--- config.mk ---
export PLATFORM = ihp-sg13g2
export DESIGN_NAME = updn_cmd_gen
export DESIGN_NICKNAME = d
export VERILOG_FILES = /design/src/rtl/updn_cmd_gen.sv
export SDC_FILE = /design/constraint.sdc
export NUM_CORES = 1
export LEC_CHECK = 0
export BUFFER_PORTS_ARGS = -buffer_cell sg13g2_buf_2
export CORE_MARGIN = 18
export CORE_UTILIZATION = 48
export DETAILED_ROUTE_END_ITERATION = 6
export PLACE_DENSITY = 0.76
export SKIP_LAST_GASP = 1
export SYNTH_ARGS = -nofsm -noshare
export SYNTH_HDL_FRONTEND = slang
export SYNTH_SLANG_ARGS = --single-unit
export TNS_END_PERCENT = 20
--- constraint.sdc ---
create_clock -name clk -period 0.8 [get_ports clk]
set_input_delay 0.16 -clock clk [delete_from_list [all_inputs] [get_ports clk]]
set_output_delay 0.16 -clock clk [all_outputs]
set_load 0.01 [all_outputs]
--- src/rtl/updn_cmd_gen.sv ---
// updn_cmd_gen
//   Turns three raw push-buttons into single-cycle commands for a downstream
//   5-bit up/down counter. Every button goes through a 2-flop synchronizer
//   and a debouncer. A debounced press raises a pending flag. One pending
//   flag is granted per cycle, with priority load > down > up. An up or down
//   command that would push a saturated counter further is dropped, and
//   sat_err pulses instead.
//
//   Optional feature (macro AUTO_REPEAT_EN): btn_up and btn_down each get an
//   IDLE/HOLD/REPEAT repeat FSM. btn_load never repeats.
//
// Parameters
//   DEB_CYCLES  consecutive disagreeing samples needed to flip a debounced state
//   REP_DELAY   held cycles after the first pulse before auto-repeat starts
//   REP_PERIOD  cycles between auto-repeat pulses
//
// Ports
//   clk                          rising-edge clock
//   rst_n                        asynchronous active-low reset
//   btn_up, btn_down, btn_load   raw asynchronous button levels, active-high
//   load_val[4:0]                value to load into the counter
//   high, low                    saturation flags from the counter
//   cnt_in[4:0]                  registered load value (captured when load fires)
//   load, up, down               registered one-cycle command pulses
//   sat_err                      one-cycle pulse when up/down is dropped on saturation
module updn_cmd_gen #(
  parameter int DEB_CYCLES = 4,
  parameter int REP_DELAY  = 16,
  parameter int REP_PERIOD = 4
) (
  input  logic       clk,
  input  logic       rst_n,
  input  logic       btn_up,
  input  logic       btn_down,
  input  logic       btn_load,
  input  logic [4:0] load_val,
  input  logic       high,
  input  logic       low,
  output logic [4:0] cnt_in,
  output logic       load,
  output logic       up,
  output logic       down,
  output logic       sat_err
);

  // Button index map: 0 = up, 1 = down, 2 = load
  localparam int NB = 3;
  localparam int DW = $clog2(DEB_CYCLES + 1);

  logic [NB-1:0] btn_raw;
  logic [NB-1:0] sync1_reg, sync2_reg;
  logic [NB-1:0] deb_state;
  logic [NB-1:0] deb_prev_reg;
  logic [NB-1:0] rise;
  logic [NB-1:0] rep_set;
  logic [NB-1:0] pend_reg, pend_next;
  logic [NB-1:0] gnt;

  assign btn_raw = {btn_load, btn_down, btn_up};

  always_ff @(posedge clk or negedge rst_n) begin
    if (!rst_n) begin
      sync1_reg    <= '0;
      sync2_reg    <= '0;
      deb_prev_reg <= '0;
    end else begin
      sync1_reg    <= btn_raw;
      sync2_reg    <= sync1_reg;
      deb_prev_reg <= deb_state;
    end
  end

  // Debouncer per button. Any sample that agrees with the current state
  // restarts the count.
  for (genvar gi = 0; gi < NB; gi++) begin : g_deb
    logic [DW-1:0] cnt_reg;
    logic          deb_bit_reg;

    always_ff @(posedge clk or negedge rst_n) begin
      if (!rst_n) begin
        cnt_reg     <= '0;
        deb_bit_reg <= 1'b0;
      end else if (sync2_reg[gi] != deb_bit_reg) begin
        if (cnt_reg == DW'(DEB_CYCLES - 1)) begin
          cnt_reg     <= '0;
          deb_bit_reg <= ~deb_bit_reg;
        end else begin
          cnt_reg <= cnt_reg + 1'b1;
        end
      end else begin
        cnt_reg <= '0;
      end
    end

    assign deb_state[gi] = deb_bit_reg;
  end

  // Only debounced press edges create commands. Release edges are ignored.
  assign rise = deb_state & ~deb_prev_reg;

`ifdef AUTO_REPEAT_EN
  localparam int REP_MAX = (REP_DELAY > REP_PERIOD) ? REP_DELAY : REP_PERIOD;
  localparam int TW      = $clog2(REP_MAX + 1);

  typedef enum logic [1:0] {IDLE, HOLD, REPEAT} rep_state_t;

  for (genvar gi = 0; gi < 2; gi++) begin : g_rep
    rep_state_t    state_reg, state_next;
    logic [TW-1:0] timer_reg, timer_next;
    logic          fire;

    always_ff @(posedge clk or negedge rst_n) begin
      if (!rst_n) begin
        state_reg <= IDLE;
        timer_reg <= '0;
      end else begin
        state_reg <= state_next;
        timer_reg <= timer_next;
      end
    end

    // HOLD starts on the same edge that sets the first pending flag. The
    // timer therefore lines up repeat pulses REP_DELAY cycles after the
    // first pulse, and then every REP_PERIOD cycles.
    always_comb begin
      state_next = state_reg;
      timer_next = timer_reg;
      fire       = 1'b0;
      case (state_reg)
        IDLE: begin
          if (rise[gi]) begin
            state_next = HOLD;
            timer_next = '0;
          end
        end
        HOLD: begin
          if (!deb_state[gi]) begin
            state_next = IDLE;
          end else if (timer_reg == TW'(REP_DELAY - 1)) begin
            state_next = REPEAT;
            timer_next = '0;
            fire       = 1'b1;
          end else begin
            timer_next = timer_reg + 1'b1;
          end
        end
        REPEAT: begin
          if (!deb_state[gi]) begin
            state_next = IDLE;
          end else if (timer_reg == TW'(REP_PERIOD - 1)) begin
            timer_next = '0;
            fire       = 1'b1;
          end else begin
            timer_next = timer_reg + 1'b1;
          end
        end
        default: state_next = IDLE;
      endcase
    end

    assign rep_set[gi] = fire;
  end
  assign rep_set[2] = 1'b0;
`else
  assign rep_set = '0;
`endif

  // Fixed-priority grant. A granted flag clears whether or not it produces a
  // pulse. A new press on an already-pending button simply re-sets the flag,
  // so repeated presses are not counted.
  always_comb begin
    gnt       = '0;
    gnt[2]    = pend_reg[2];
    gnt[1]    = pend_reg[1] & ~pend_reg[2];
    gnt[0]    = pend_reg[0] & ~pend_reg[2] & ~pend_reg[1];
    pend_next = (pend_reg & ~gnt) | rise | rep_set;
  end

  always_ff @(posedge clk or negedge rst_n) begin
    if (!rst_n) begin
      pend_reg <= '0;
      cnt_in   <= '0;
      load     <= 1'b0;
      up       <= 1'b0;
      down     <= 1'b0;
      sat_err  <= 1'b0;
    end else begin
      pend_reg <= pend_next;
      load     <= gnt[2];
      down     <= gnt[1] & ~low;
      up       <= gnt[0] & ~high;
      sat_err  <= (gnt[1] & low) | (gnt[0] & high);
      if (gnt[2]) begin
        cnt_in <= load_val;
      end
    end
  end

endmodule

Word-level counts from Yosys, hierarchy flattened
Cells that the tools add are included.
{"block": "classes", "n_mux": 6, "div_mod_pow": 0, "multipliers": 0, "n_bitwise": 20, "n_lt_le_gt_ge": 0, "add_sub_neg": 3, "n_reduce_logical": 3, "n_eq_ne": 6, "shift": 0}
{"operator": "2-to-1 mux 3 bit", "count": 6}
{"operator": "adder 3 x 1 -> 3 bit (second input constant)", "count": 3}
{"operator": "equality test 3 x 2 -> 1 bit (second input constant)", "count": 3}
{"operator": "AND 1 bit", "count": 7}
{"operator": "NOT 1 bit", "count": 7}
{"operator": "AND 3 bit", "count": 2}
{"operator": "NOT 3 bit", "count": 2}
{"operator": "AND reduction 2 bit", "count": 3}
{"operator": "inequality test 1 bit", "count": 3}
{"operator": "bitwise OR 3 bit", "count": 1}
{"operator": "bitwise OR 1 bit", "count": 1}
{"block": "word_totals", "elab_cells": 53, "in_bits": 12, "rom_bits": 0, "n_memories": 0, "ff_bits": 33, "ram_bits": 0, "latch_bits": 0, "output_inout_bits": 9}

Logic depth before layout (Yosys ltp)
Gate-level depths: netlist (run 1).
{"block": "logic_depth", "ltp_word": 6, "ltp_mapped": 3, "depth_no_buf": 2}

Least setup slack after synthesis (run 1)
OpenSTA, ideal clock, no wires.
{"block": "synth_timing", "path_kind": "reg2reg", "startpoint": "register g_deb[0].cnt_reg[0]", "endpoint": "register g_deb[0].deb_bit_reg", "t_arrival_ns": 0.427, "slack_ns": 0.255, "t_required_ns": 0.682, "synth_period_minus_slack_ns": 0.545, "setup_time_ns": 0.118, "path_stages_with_launch": 3, "cell_sequence": "dfrbpq_1 nand3b_1 mux2_1"}
{"block": "synth_between", "elab_chain_len": 2}
{"element": "from (decl)", "line_no": "76", "rtl": "logic [DW-1:0] cnt_reg;"}
{"element": "from (signal assigned)", "line_no": "88", "rtl": "cnt_reg <= cnt_reg + 1'b1;"}
{"element": "equality test 3 x 2 -> 1 bit", "line_no": "84", "rtl": "if (cnt_reg == DW'(DEB_CYCLES - 1)) begin"}
{"element": "AND reduction 2 bit (no source line)"}
{"element": "to (signal assigned)", "line_no": "86", "rtl": "deb_bit_reg <= ~deb_bit_reg;"}
{"element": "to (decl)", "line_no": "77", "rtl": "logic deb_bit_reg;"}
No other way between the ends.
A chain may end at the register's enable or synchronous reset.

Worst setup path in the final report (run 1)
{"block": "layout_timing", "startpoint": "register cnt_in[4]", "endpoint": "output port cnt_in[4]"}
{"element": "from (decl)", "line_no": "39", "rtl": "output logic [4:0] cnt_in,"}
{"element": "from (signal assigned)", "line_no": "194", "rtl": "cnt_in <= load_val;"}
No word-level cell between the ends.

==> results list, run 1 <==
* Cell row count: 17
- Starting DRT DRC Count: 33
- The die is roughly 100 microns tall.
* TritonRoute pass-1 iters: 4
- After detailed routing, the number of remaining DRC violations is 0.
* Final routed wire length divided by cell count: 21.8 microns
- Clock tree from TritonCTS: built
- Std-Cell Core Area: 4260 sq um
* Area Growth Syn to Fin: 17.6%
- The die covers 10600 sq um.
- The design received a total of 0 well taps at floorplan.
* Number of standard cells after synthesis: between 70 and 80
- Hold Crit Start: high
- Synth top area share: approximately three quarters
* Bufs and invs on worst path: 1
- On the final layout, the worst clock skew is roughly 0.0054 ns.
* Post-detailed-route via-to-cell ratio: around 5.4
- The analysis attributes to net switching a power of 883 uW.
- The longest clock path from root to sink contains 2 buffers.
* Max capacitance violation total: 0
- Slack of the critical path: roughly 0.13 ns
- The final-report max-slew violation count is 0.
* Slew of the pin with the lowest slew margin: 0.169 ns
- Power share of the sequential group: 70.8%
- Pins over their fanout limit: 0
- Sorting the synthesized cells by area gives the leading types as sg13g2_dfrbpq_1 (76%), sg13g2_mux2_1 (6.8%), sg13g2_xnor2_1 (4.1%), sg13g2_nand3b_1 (2.4%), sg13g2_nor2_1 (2.0%).
* Post-Place Worst Slack: 0.156 ns
- Via count of the routed design: ~670
* Routed WL: 2.68 mm
- The share of the Yosys chip area taken by registers is ~76%.
* Slew headroom: between 90% and 100%
* Clock network fraction of design power: a little over an eighth
- First-pass GRT wire length: around 4.5 mm
* Startpoint type of the worst setup path: flip-flop
- Reg2Reg Setup Slack: approximately 0.15 ns
- The worst hold path belongs to the class in2reg.
* CTS root buffer: sg13g2_buf_2
- Final period util: approximately 84%
- The worst register-to-register path begins at pend_reg[2]$_DFF_PN0_.
- Syn Area/Cell: 27.1 sq um
- Starting density of the core: about half
- The hold violation count in the final report was 0.
- The post-route netlist has a little over a quarter of its cells at a drive strength greater than 1.
* Largest area contributor in the netlist: sg13g2_dfrbpq_1
- The cell family contributing the most delay on the critical path is flip-flops.
- Hold Path Stages: 2
- Setup repair after global routing left no endpoint under its margin.
- After synthesis the netlist holds a flip-flop and latch count of 33.
* Maximum number of pins on one net before global-route repair: 9
- Maximum net fanout on the critical path: 2
- Post-Syn Area: between 2000 and 2500 sq um
* Number of nets with antenna violations after routing: 0
- Clock tree synthesis found a total of 33 sinks.
* Crit path cell chain: buf_2
- On the critical path, the stage with the largest delay is an instance of sg13g2_dfrbpq_1.
- Number of nets in the synthesized netlist: 91
* Most frequently used flop master after synthesis: sg13g2_dfrbpq_1
- Routability-driven placement finished with a final weighted congestion of ~0.49.
- The via count of the first global-routing pass came to approximately 710.
* Number of distinct standard cells referenced by the synthesized netlist: 15
- Diodes inserted: 0
- GRT overflow: 0
* Cells resized by post-CTS repair: 0
* Post-layout nets: between 100 and 150
* IR drop worst, VDD: approximately 7.7 mV
- The run finished with clean final reports.
- Leakage component of the power: 124 nW
* Gr usage total: 4.21%
- Buffers on Ports: 20
* TritonCTS buffer count: 9
- I/O Pins: 21
* Final critical delay including setup and external delays: 0.675 ns
- Commonest cells in the synthesized netlist: sg13g2_dfrbpq_1 (33), sg13g2_mux2_1 (8), sg13g2_inv_1 (6), sg13g2_nor2_1 (6), sg13g2_xnor2_1 (6)
* Relative contribution of combinational cells to total power: between 15 and 20%
* Power density relative to cell area: roughly 1800 nW/um^2
- Yosys warning count: 1
- Adding up every negative setup slack in the final design gives 0 ns.
- Initial antenna violation count: 0
* Count of final setup violators: 0
- Worst endpoint data arrival time: roughly 0.5 ns
- The path with the worst hold slack has its endpoint at up$_DFF_PN0_.
- Registers take between 1500 and 2000 sq um.
- The register with the most flip-flops in the layout has 9 of them.
- The multi-input combinational cells in the finished layout cover a total of about 470 sq um.
* End of the worst register-to-register path: pend_reg[1]$_DFF_PN0_
- Number of fillers in the final layout: between 200 and 250
- Clock latency on the worst-skew pair: between 0.2 and 0.25 ns
* Upper clock frequency limit: between 1000 and 1500 MHz
- The largest single stage delay on the critical path is about 0.20 ns.
* CP endpoint kind: primary output
- The worst setup path is of the reg2out kind.
- Clock-pin slew was measured on the worst setup and hold paths at ~0.06 ns.
* Final HPWL from detailed placement: ~1.9 mm
- Net switching is 19.5% of the power.
- Yosys instantiated no cell more often than sg13g2_dfrbpq_1.
* Internal portion of total power: approximately 3.7 mW
- At the worst endpoint, the required time is approximately 0.64 ns.
* H-tree lvl count: 3
- From left edge to right edge, the die measures ~100 microns.
- Counting cells, the worst reg-to-reg path comes to 2.
[final cells by class]
class / count / area share (%)
Inverter: 6 / 1.30
Timing Repair Buffer: 29 / 11.1
Multi-Input combinational cell: 39 / 18.5
Sequential cell: 33 / 64.3
Clock inverter: 7 / 1.52
Clock buffer: 9 / 3.25
[metrics by stage]
stage | hold WS (ns) | cell area (sq um) | instances | power, mW | utilization (%)
2_1_floorplan | 0.184 | 2140 | 79 | 3.69 | -
3_3_place_gp | 0.184 | 2350 | 104 | 3.91 | 55.1
3_5_place_dp | 0.184 | 2350 | 104 | 3.96 | 55.1
4_1_cts | 0.00278 | 2480 | 121 | 4.57 | 58.3
5_1_grt | 0.0138 | 2510 | 123 | 4.77 | 59.1
6_report | 0.0472 | 2510 | 123 | 4.54 | 59.1
[metal layers]
metal / track usage, % / routed length [microns]
Metal3: 6.17 / 1230
Metal4: 0 / 23
Metal5: 0 / 0
Metal2: 11.4 / 1430
[cell usage in the layout, fill, tap and decap left out, drive strengths merged]
| master | count |
|---|---|
| buf | 35 |
| a21oi | 1 |
| xnor2 | 6 |
| and2 | 3 |
| o21ai | 2 |
| mux2 | 8 |
| nor2b | 2 |
| nor2 | 6 |
| nand3b | 4 |
| nor3 | 4 |
| dfrbpq | 33 |
| inv | 13 |
| nand2 | 1 |
| nor4 | 1 |
| a21o | 1 |
| dlygate4sd3 | 3 |
[what timing repair did]
| item | 4_1_cts | 5_1_grt |
|---|---|---|
| setup buffers | 0 | 0 |
| endpoints found under the hold margin | 1 | 2 |
| hold buffers | 1 | 2 |
[logic make-up after synthesis]
group           after synthesis  share of synthesized area (%)
mux                           8                           6.79
flops                        33                           75.6
simple gates                 21                           9.08
buf+inv                       7                           2.63
compound gates                4                           1.87
xor+xnor                      6                           4.07
[worst max-delay path by stage]
| stage | cells past startpoint | from | to | slack, ns |
|---|---|---|---|---|
| 2_1_floorplan | 2 | g_deb[0].cnt_reg[0]$_DFF_PN0_ | g_deb[0].deb_bit_reg$_DFFE_PN0P_ | 0.26 |
| 3_3_place_gp | 2 | pend_reg[2]$_DFF_PN0_ | pend_reg[1]$_DFF_PN0_ | 0.18 |
| 3_5_place_dp | 2 | pend_reg[2]$_DFF_PN0_ | pend_reg[1]$_DFF_PN0_ | 0.16 |
| 4_1_cts | 1 | cnt_in[4]$_DFFE_PN0P_ | cnt_in[4] | 0.11 |
| 5_1_grt | 1 | cnt_in[4]$_DFFE_PN0P_ | cnt_in[4] | 0.07 |
| 6_report | 1 | cnt_in[4]$_DFFE_PN0P_ | cnt_in[4] | 0.13 |
[power by group through the flow]
| stage | registers (mW) | logic [mW] | clock network (mW) |
|---|---|---|---|
| final | 3.21 | 0.709 | 0.618 |
| after global routing | 3.25 | 0.801 | 0.718 |
| after CTS | 3.21 | 0.721 | 0.637 |
| after detailed placement | 3.25 | 0.715 | 0 |
| after global placement | 3.22 | 0.687 | 0 |
| after floorplan | 3.21 | 0.480 | 0 |
Note: power is estimated with default switching activity, not from simulation.
==> inputs of run 2 (changes only) <==
--- a/config.mk
+++ b/config.mk
@@ -5,11 +5,12 @@
 export SDC_FILE = /design/constraint.sdc
 export NUM_CORES = 1
 export LEC_CHECK = 0
+export ABC_AREA = 1
 export BUFFER_PORTS_ARGS = -buffer_cell sg13g2_buf_2
 export CORE_MARGIN = 18
-export CORE_UTILIZATION = 48
+export CORE_UTILIZATION = 53
 export DETAILED_ROUTE_END_ITERATION = 6
-export PLACE_DENSITY = 0.76
+export PLACE_DENSITY = 0.79
 export SKIP_LAST_GASP = 1
 export SYNTH_ARGS = -nofsm -noshare
 export SYNTH_HDL_FRONTEND = slang
==> results list, run 2 <==
- VDD sags by at most 17.6 mV.
- For this run, the total global-route usage over all layers was measured as between 4 and 5%.
- Each instance of the synthesized netlist takes up on average 24.2 sq um.
- Adding up every negative setup slack in the final design gives 0 ns.
- After clock tree synthesis, the clock-pin slew on the worst setup and hold paths is ~0.060 ns.
- The clock passes through at most 2 buffers.
- The top cell types in the final layout, fill and taps aside, are sg13g2_dfrbpq_1 (33), sg13g2_buf_2 (32), sg13g2_inv_1 (18), sg13g2_nor2_1 (11), sg13g2_nor3_1 (10).
- Signal routing reaches up to Metal4.
- Sorting the synthesized cells by how often they occur yields sg13g2_dfrbpq_1 (33), sg13g2_inv_1 (11), sg13g2_nor2_1 (11).
* Ratio of cells with drive above 1 in the final layout: 26.7%
- Counting tap cells, the placed design contains a total of 116 instances.
* Number of fillers in the final layout: about 180
* Slew of the pin with the lowest slew margin: around 0.14 ns
* Switching power as a share of total power: between 20% and 30%
- Post-Syn Area: between 2000 and 2500 sq um
- For this design the total switching power over the nets is approximately 910 uW.
* Maximum number of pins on one net before global-route repair: 9
* Final weighted congestion of routability-driven global placement: 0.458
- After the flow finishes, the layout carries non-filler instances totaling roughly 140.
- Vias in the first global route: 792
- Buffers inserted during clock tree synthesis total 9.
- For this configuration, the core starts out at a cell density of between 50% and 60%.
- Headroom to the max-slew limit came out at approximately 94%.
- In this run the worst hold path is classified as in2reg.
* Number of distinct standard cells referenced by the synthesized netlist: 14
- Synthesis inferred 33 register bits.
- Detail Route Metal4 WL: 30 microns
* Final critical delay including setup and external delays: 0.672 ns
* Wire length on Metal2: ~1.4 mm
- Kind of cell with the highest combined delay on the critical path: flip-flops
- Power share of the sequential group: 69.7%
* Stage delay of the slowest cell on the critical path: approximately 0.20 ns
- Post-layout nets: roughly 140
* Final max-slew violation count: 0
- Starting DRT DRC Count: 46
* First-pass GRT wire length: about 4.6 mm
- Yosys instantiated no cell more often than sg13g2_dfrbpq_1.
* Diodes inserted: 0
- Port buffering added 20 buffers.
- CP endpoint kind: primary output
- Routed WL: about 2.8 mm
- The number of buffers and inverters on the critical path is 1.
- The core region is roughly 3900 sq um.
- GRT overflow: 0
- TritonRoute pass-1 iters: 6
- Detailed placement ended at an HPWL of approximately 2.1 mm.
- Yosys warning count: 1
- The final route contains approximately 720 vias.
* Hold violation total from the final report: 0
* Tap cell count: 0
- The H-tree generated during clock tree synthesis spans 3 levels.
* Required @ worst endpoint: about 0.64 ns
- Maximum net fanout on the critical path: 2
* Result of the run: finished, final reports clean
* Total DRC errors in the routed layout: 0
- Count of final setup violators: 0
- Routed length on Metal3: about 1.3 mm
* Largest area contributor in the netlist: sg13g2_dfrbpq_1
- Reg2Reg Setup Slack: 0.13 ns
- The clock net in this run drives a total of 33 sinks.
- Synth top area share: roughly 74%
- Setup repair after global routing left no endpoint under its margin.
* Power density relative to cell area: between 1500 and 2000 nW/um^2
- After synthesis, flip-flops and latches occupy between 70% and 80% of the total area.
- Max capacitance violation total: 0
- Final period util: a little over four fifths
- Relative contribution of combinational cells to total power: about 17%
* Internal portion of total power: about 3.6 mW
* Flip-flop count of the largest register after layout: 9
* Leakage component of the power: roughly 96 nW
- The clock network burns 13.6% of the power.
- Horizontal die dimension: ~100 microns
* Crit path cell chain: buf_2
- Critical-path cell with the highest stage delay: sg13g2_dfrbpq_1
* Worst Setup Path Type: reg2out
* Minimum hold slack: between 0.05 and 0.06 ns
- Most common cell after layout, fill and taps aside: sg13g2_dfrbpq_1
- Number of nets with antenna violations after routing: 0
* Worst endpoint data arrival time: between 0.5 and 0.6 ns
* I/O Pins: 21
- Upper clock frequency limit: approximately 1500 MHz
* CTS root buffer: sg13g2_buf_2
- The completed layout was analyzed and its total power is between 4 and 5 mW.
- Die footprint: between 10000 and 15000 sq um
- Synthesis handed over a netlist of between 90 and 100 instances.
- By area the synthesized netlist is led by sg13g2_dfrbpq_1 (74%), sg13g2_mux2_1 (4.1%), sg13g2_nor3_1 (4.1%), sg13g2_nor2_1 (3.6%), sg13g2_inv_1 (2.7%).
* Die H: around 100 microns
* Startpoint type of the worst setup path: flip-flop
- The number of nets in the synthesized netlist is between 100 and 150.
- The number of antenna violations at the first check in global routing is 0.
* Area Growth Syn to Fin: 16.1%
* Clock tree from TritonCTS: built
- Max Clock Skew: 0.00670 ns
* Cell row count: 16
* Final routed wire length divided by cell count: roughly 21 microns
- The max-fanout violation count was 0.
* Most frequently used flop master after synthesis: sg13g2_dfrbpq_1
* Post-detailed-route via-to-cell ratio: roughly 5.4
* Clock latency on the worst-skew pair: around 0.23 ns
[run 2: cell count changes in the layout (fill, tap and decap cells not counted), sizes merged, moves of 4 or more]
| cell | previous run | this run |
|---|---|---|
| nor2b | 2 | 6 |
| nand2 | 1 | 5 |
| inv | 13 | 18 |
| nor3 | 4 | 10 |
| nor2 | 6 | 11 |
[run 2: per-layer routing]
layer | vias to the layer above | global-route usage [%]
Metal1 | 403 | -
Metal4 | 0 | 0
Metal5 | - | 0
Metal3 | 6 | 7.12
Metal2 | 314 | 11.4
[run 2: worst paths after layout]
| kind | cells past startpoint | startpoint | endpoint |
|---|---|---|---|
| worst max-delay path | 1 | cnt_in[0]$_DFFE_PN0P_ | cnt_in[0] |
| worst min-delay path | 2 | low | down$_DFF_PN0_ |
| worst max register to register | 2 | pend_reg[2]$_DFF_PN0_ | cnt_in[4]$_DFFE_PN0P_ |
| worst min register to register | 0 | sync1_reg[2]$_DFF_PN0_ | sync2_reg[2]$_DFF_PN0_ |
| max in group asynchronous | 2 | rst_n | g_deb[0].cnt_reg[0]$_DFF_PN0_ |
| min in group asynchronous | 1 | rst_n | sync1_reg[0]$_DFF_PN0_ |
[run 2: layout make-up]
type,count,area (sq um),share of cell area (%)
Clock buffer,9,81.6,3.20
Multi-Input combinational cell,46,477,18.7
Inverter,11,59.9,2.35
Clock inverter,7,38.1,1.49
Sequential cell,33,1620,63.3
Timing Repair Buffer,29,279,10.9
[run 2: cells by family after synthesis]
kind of cell,synth area share [%]
multiplexers,4.13
AND/OR/NAND/NOR,14.4
AO/OA/AOI/OAI,1.24
buffers and inverters,4.79
flip-flops,73.5
XOR/XNOR,1.98
[run 2: metrics by stage]
stage	area [sq um]	setup slack, ns	utilization [%]
after global routing	2550	0.0685	66.1
after global placement	2380	0.167	61.7
after CTS	2500	0.112	64.8
after floorplan	2200	0.224	-
after detailed placement	2380	0.138	61.7
final	2550	0.128	66.1
[run 2: timing repair]
item / 4_1_cts / 5_1_grt
hold buffers: 0 / 3
setup buffers: 0 / 0
gates resized for setup: 0 / 0
endpoints found under the hold margin: 0 / 3
[run 2: power groups by stage]
stage          clock [mW]  combinational (mW)  sequential (mW)
4_1_cts             0.642               0.764             3.16
2_1_floorplan           0               0.528             3.21
6_report            0.617               0.754             3.16
5_1_grt             0.713               0.857             3.20
3_3_place_gp            0               0.731             3.18
3_5_place_dp            0               0.757             3.20
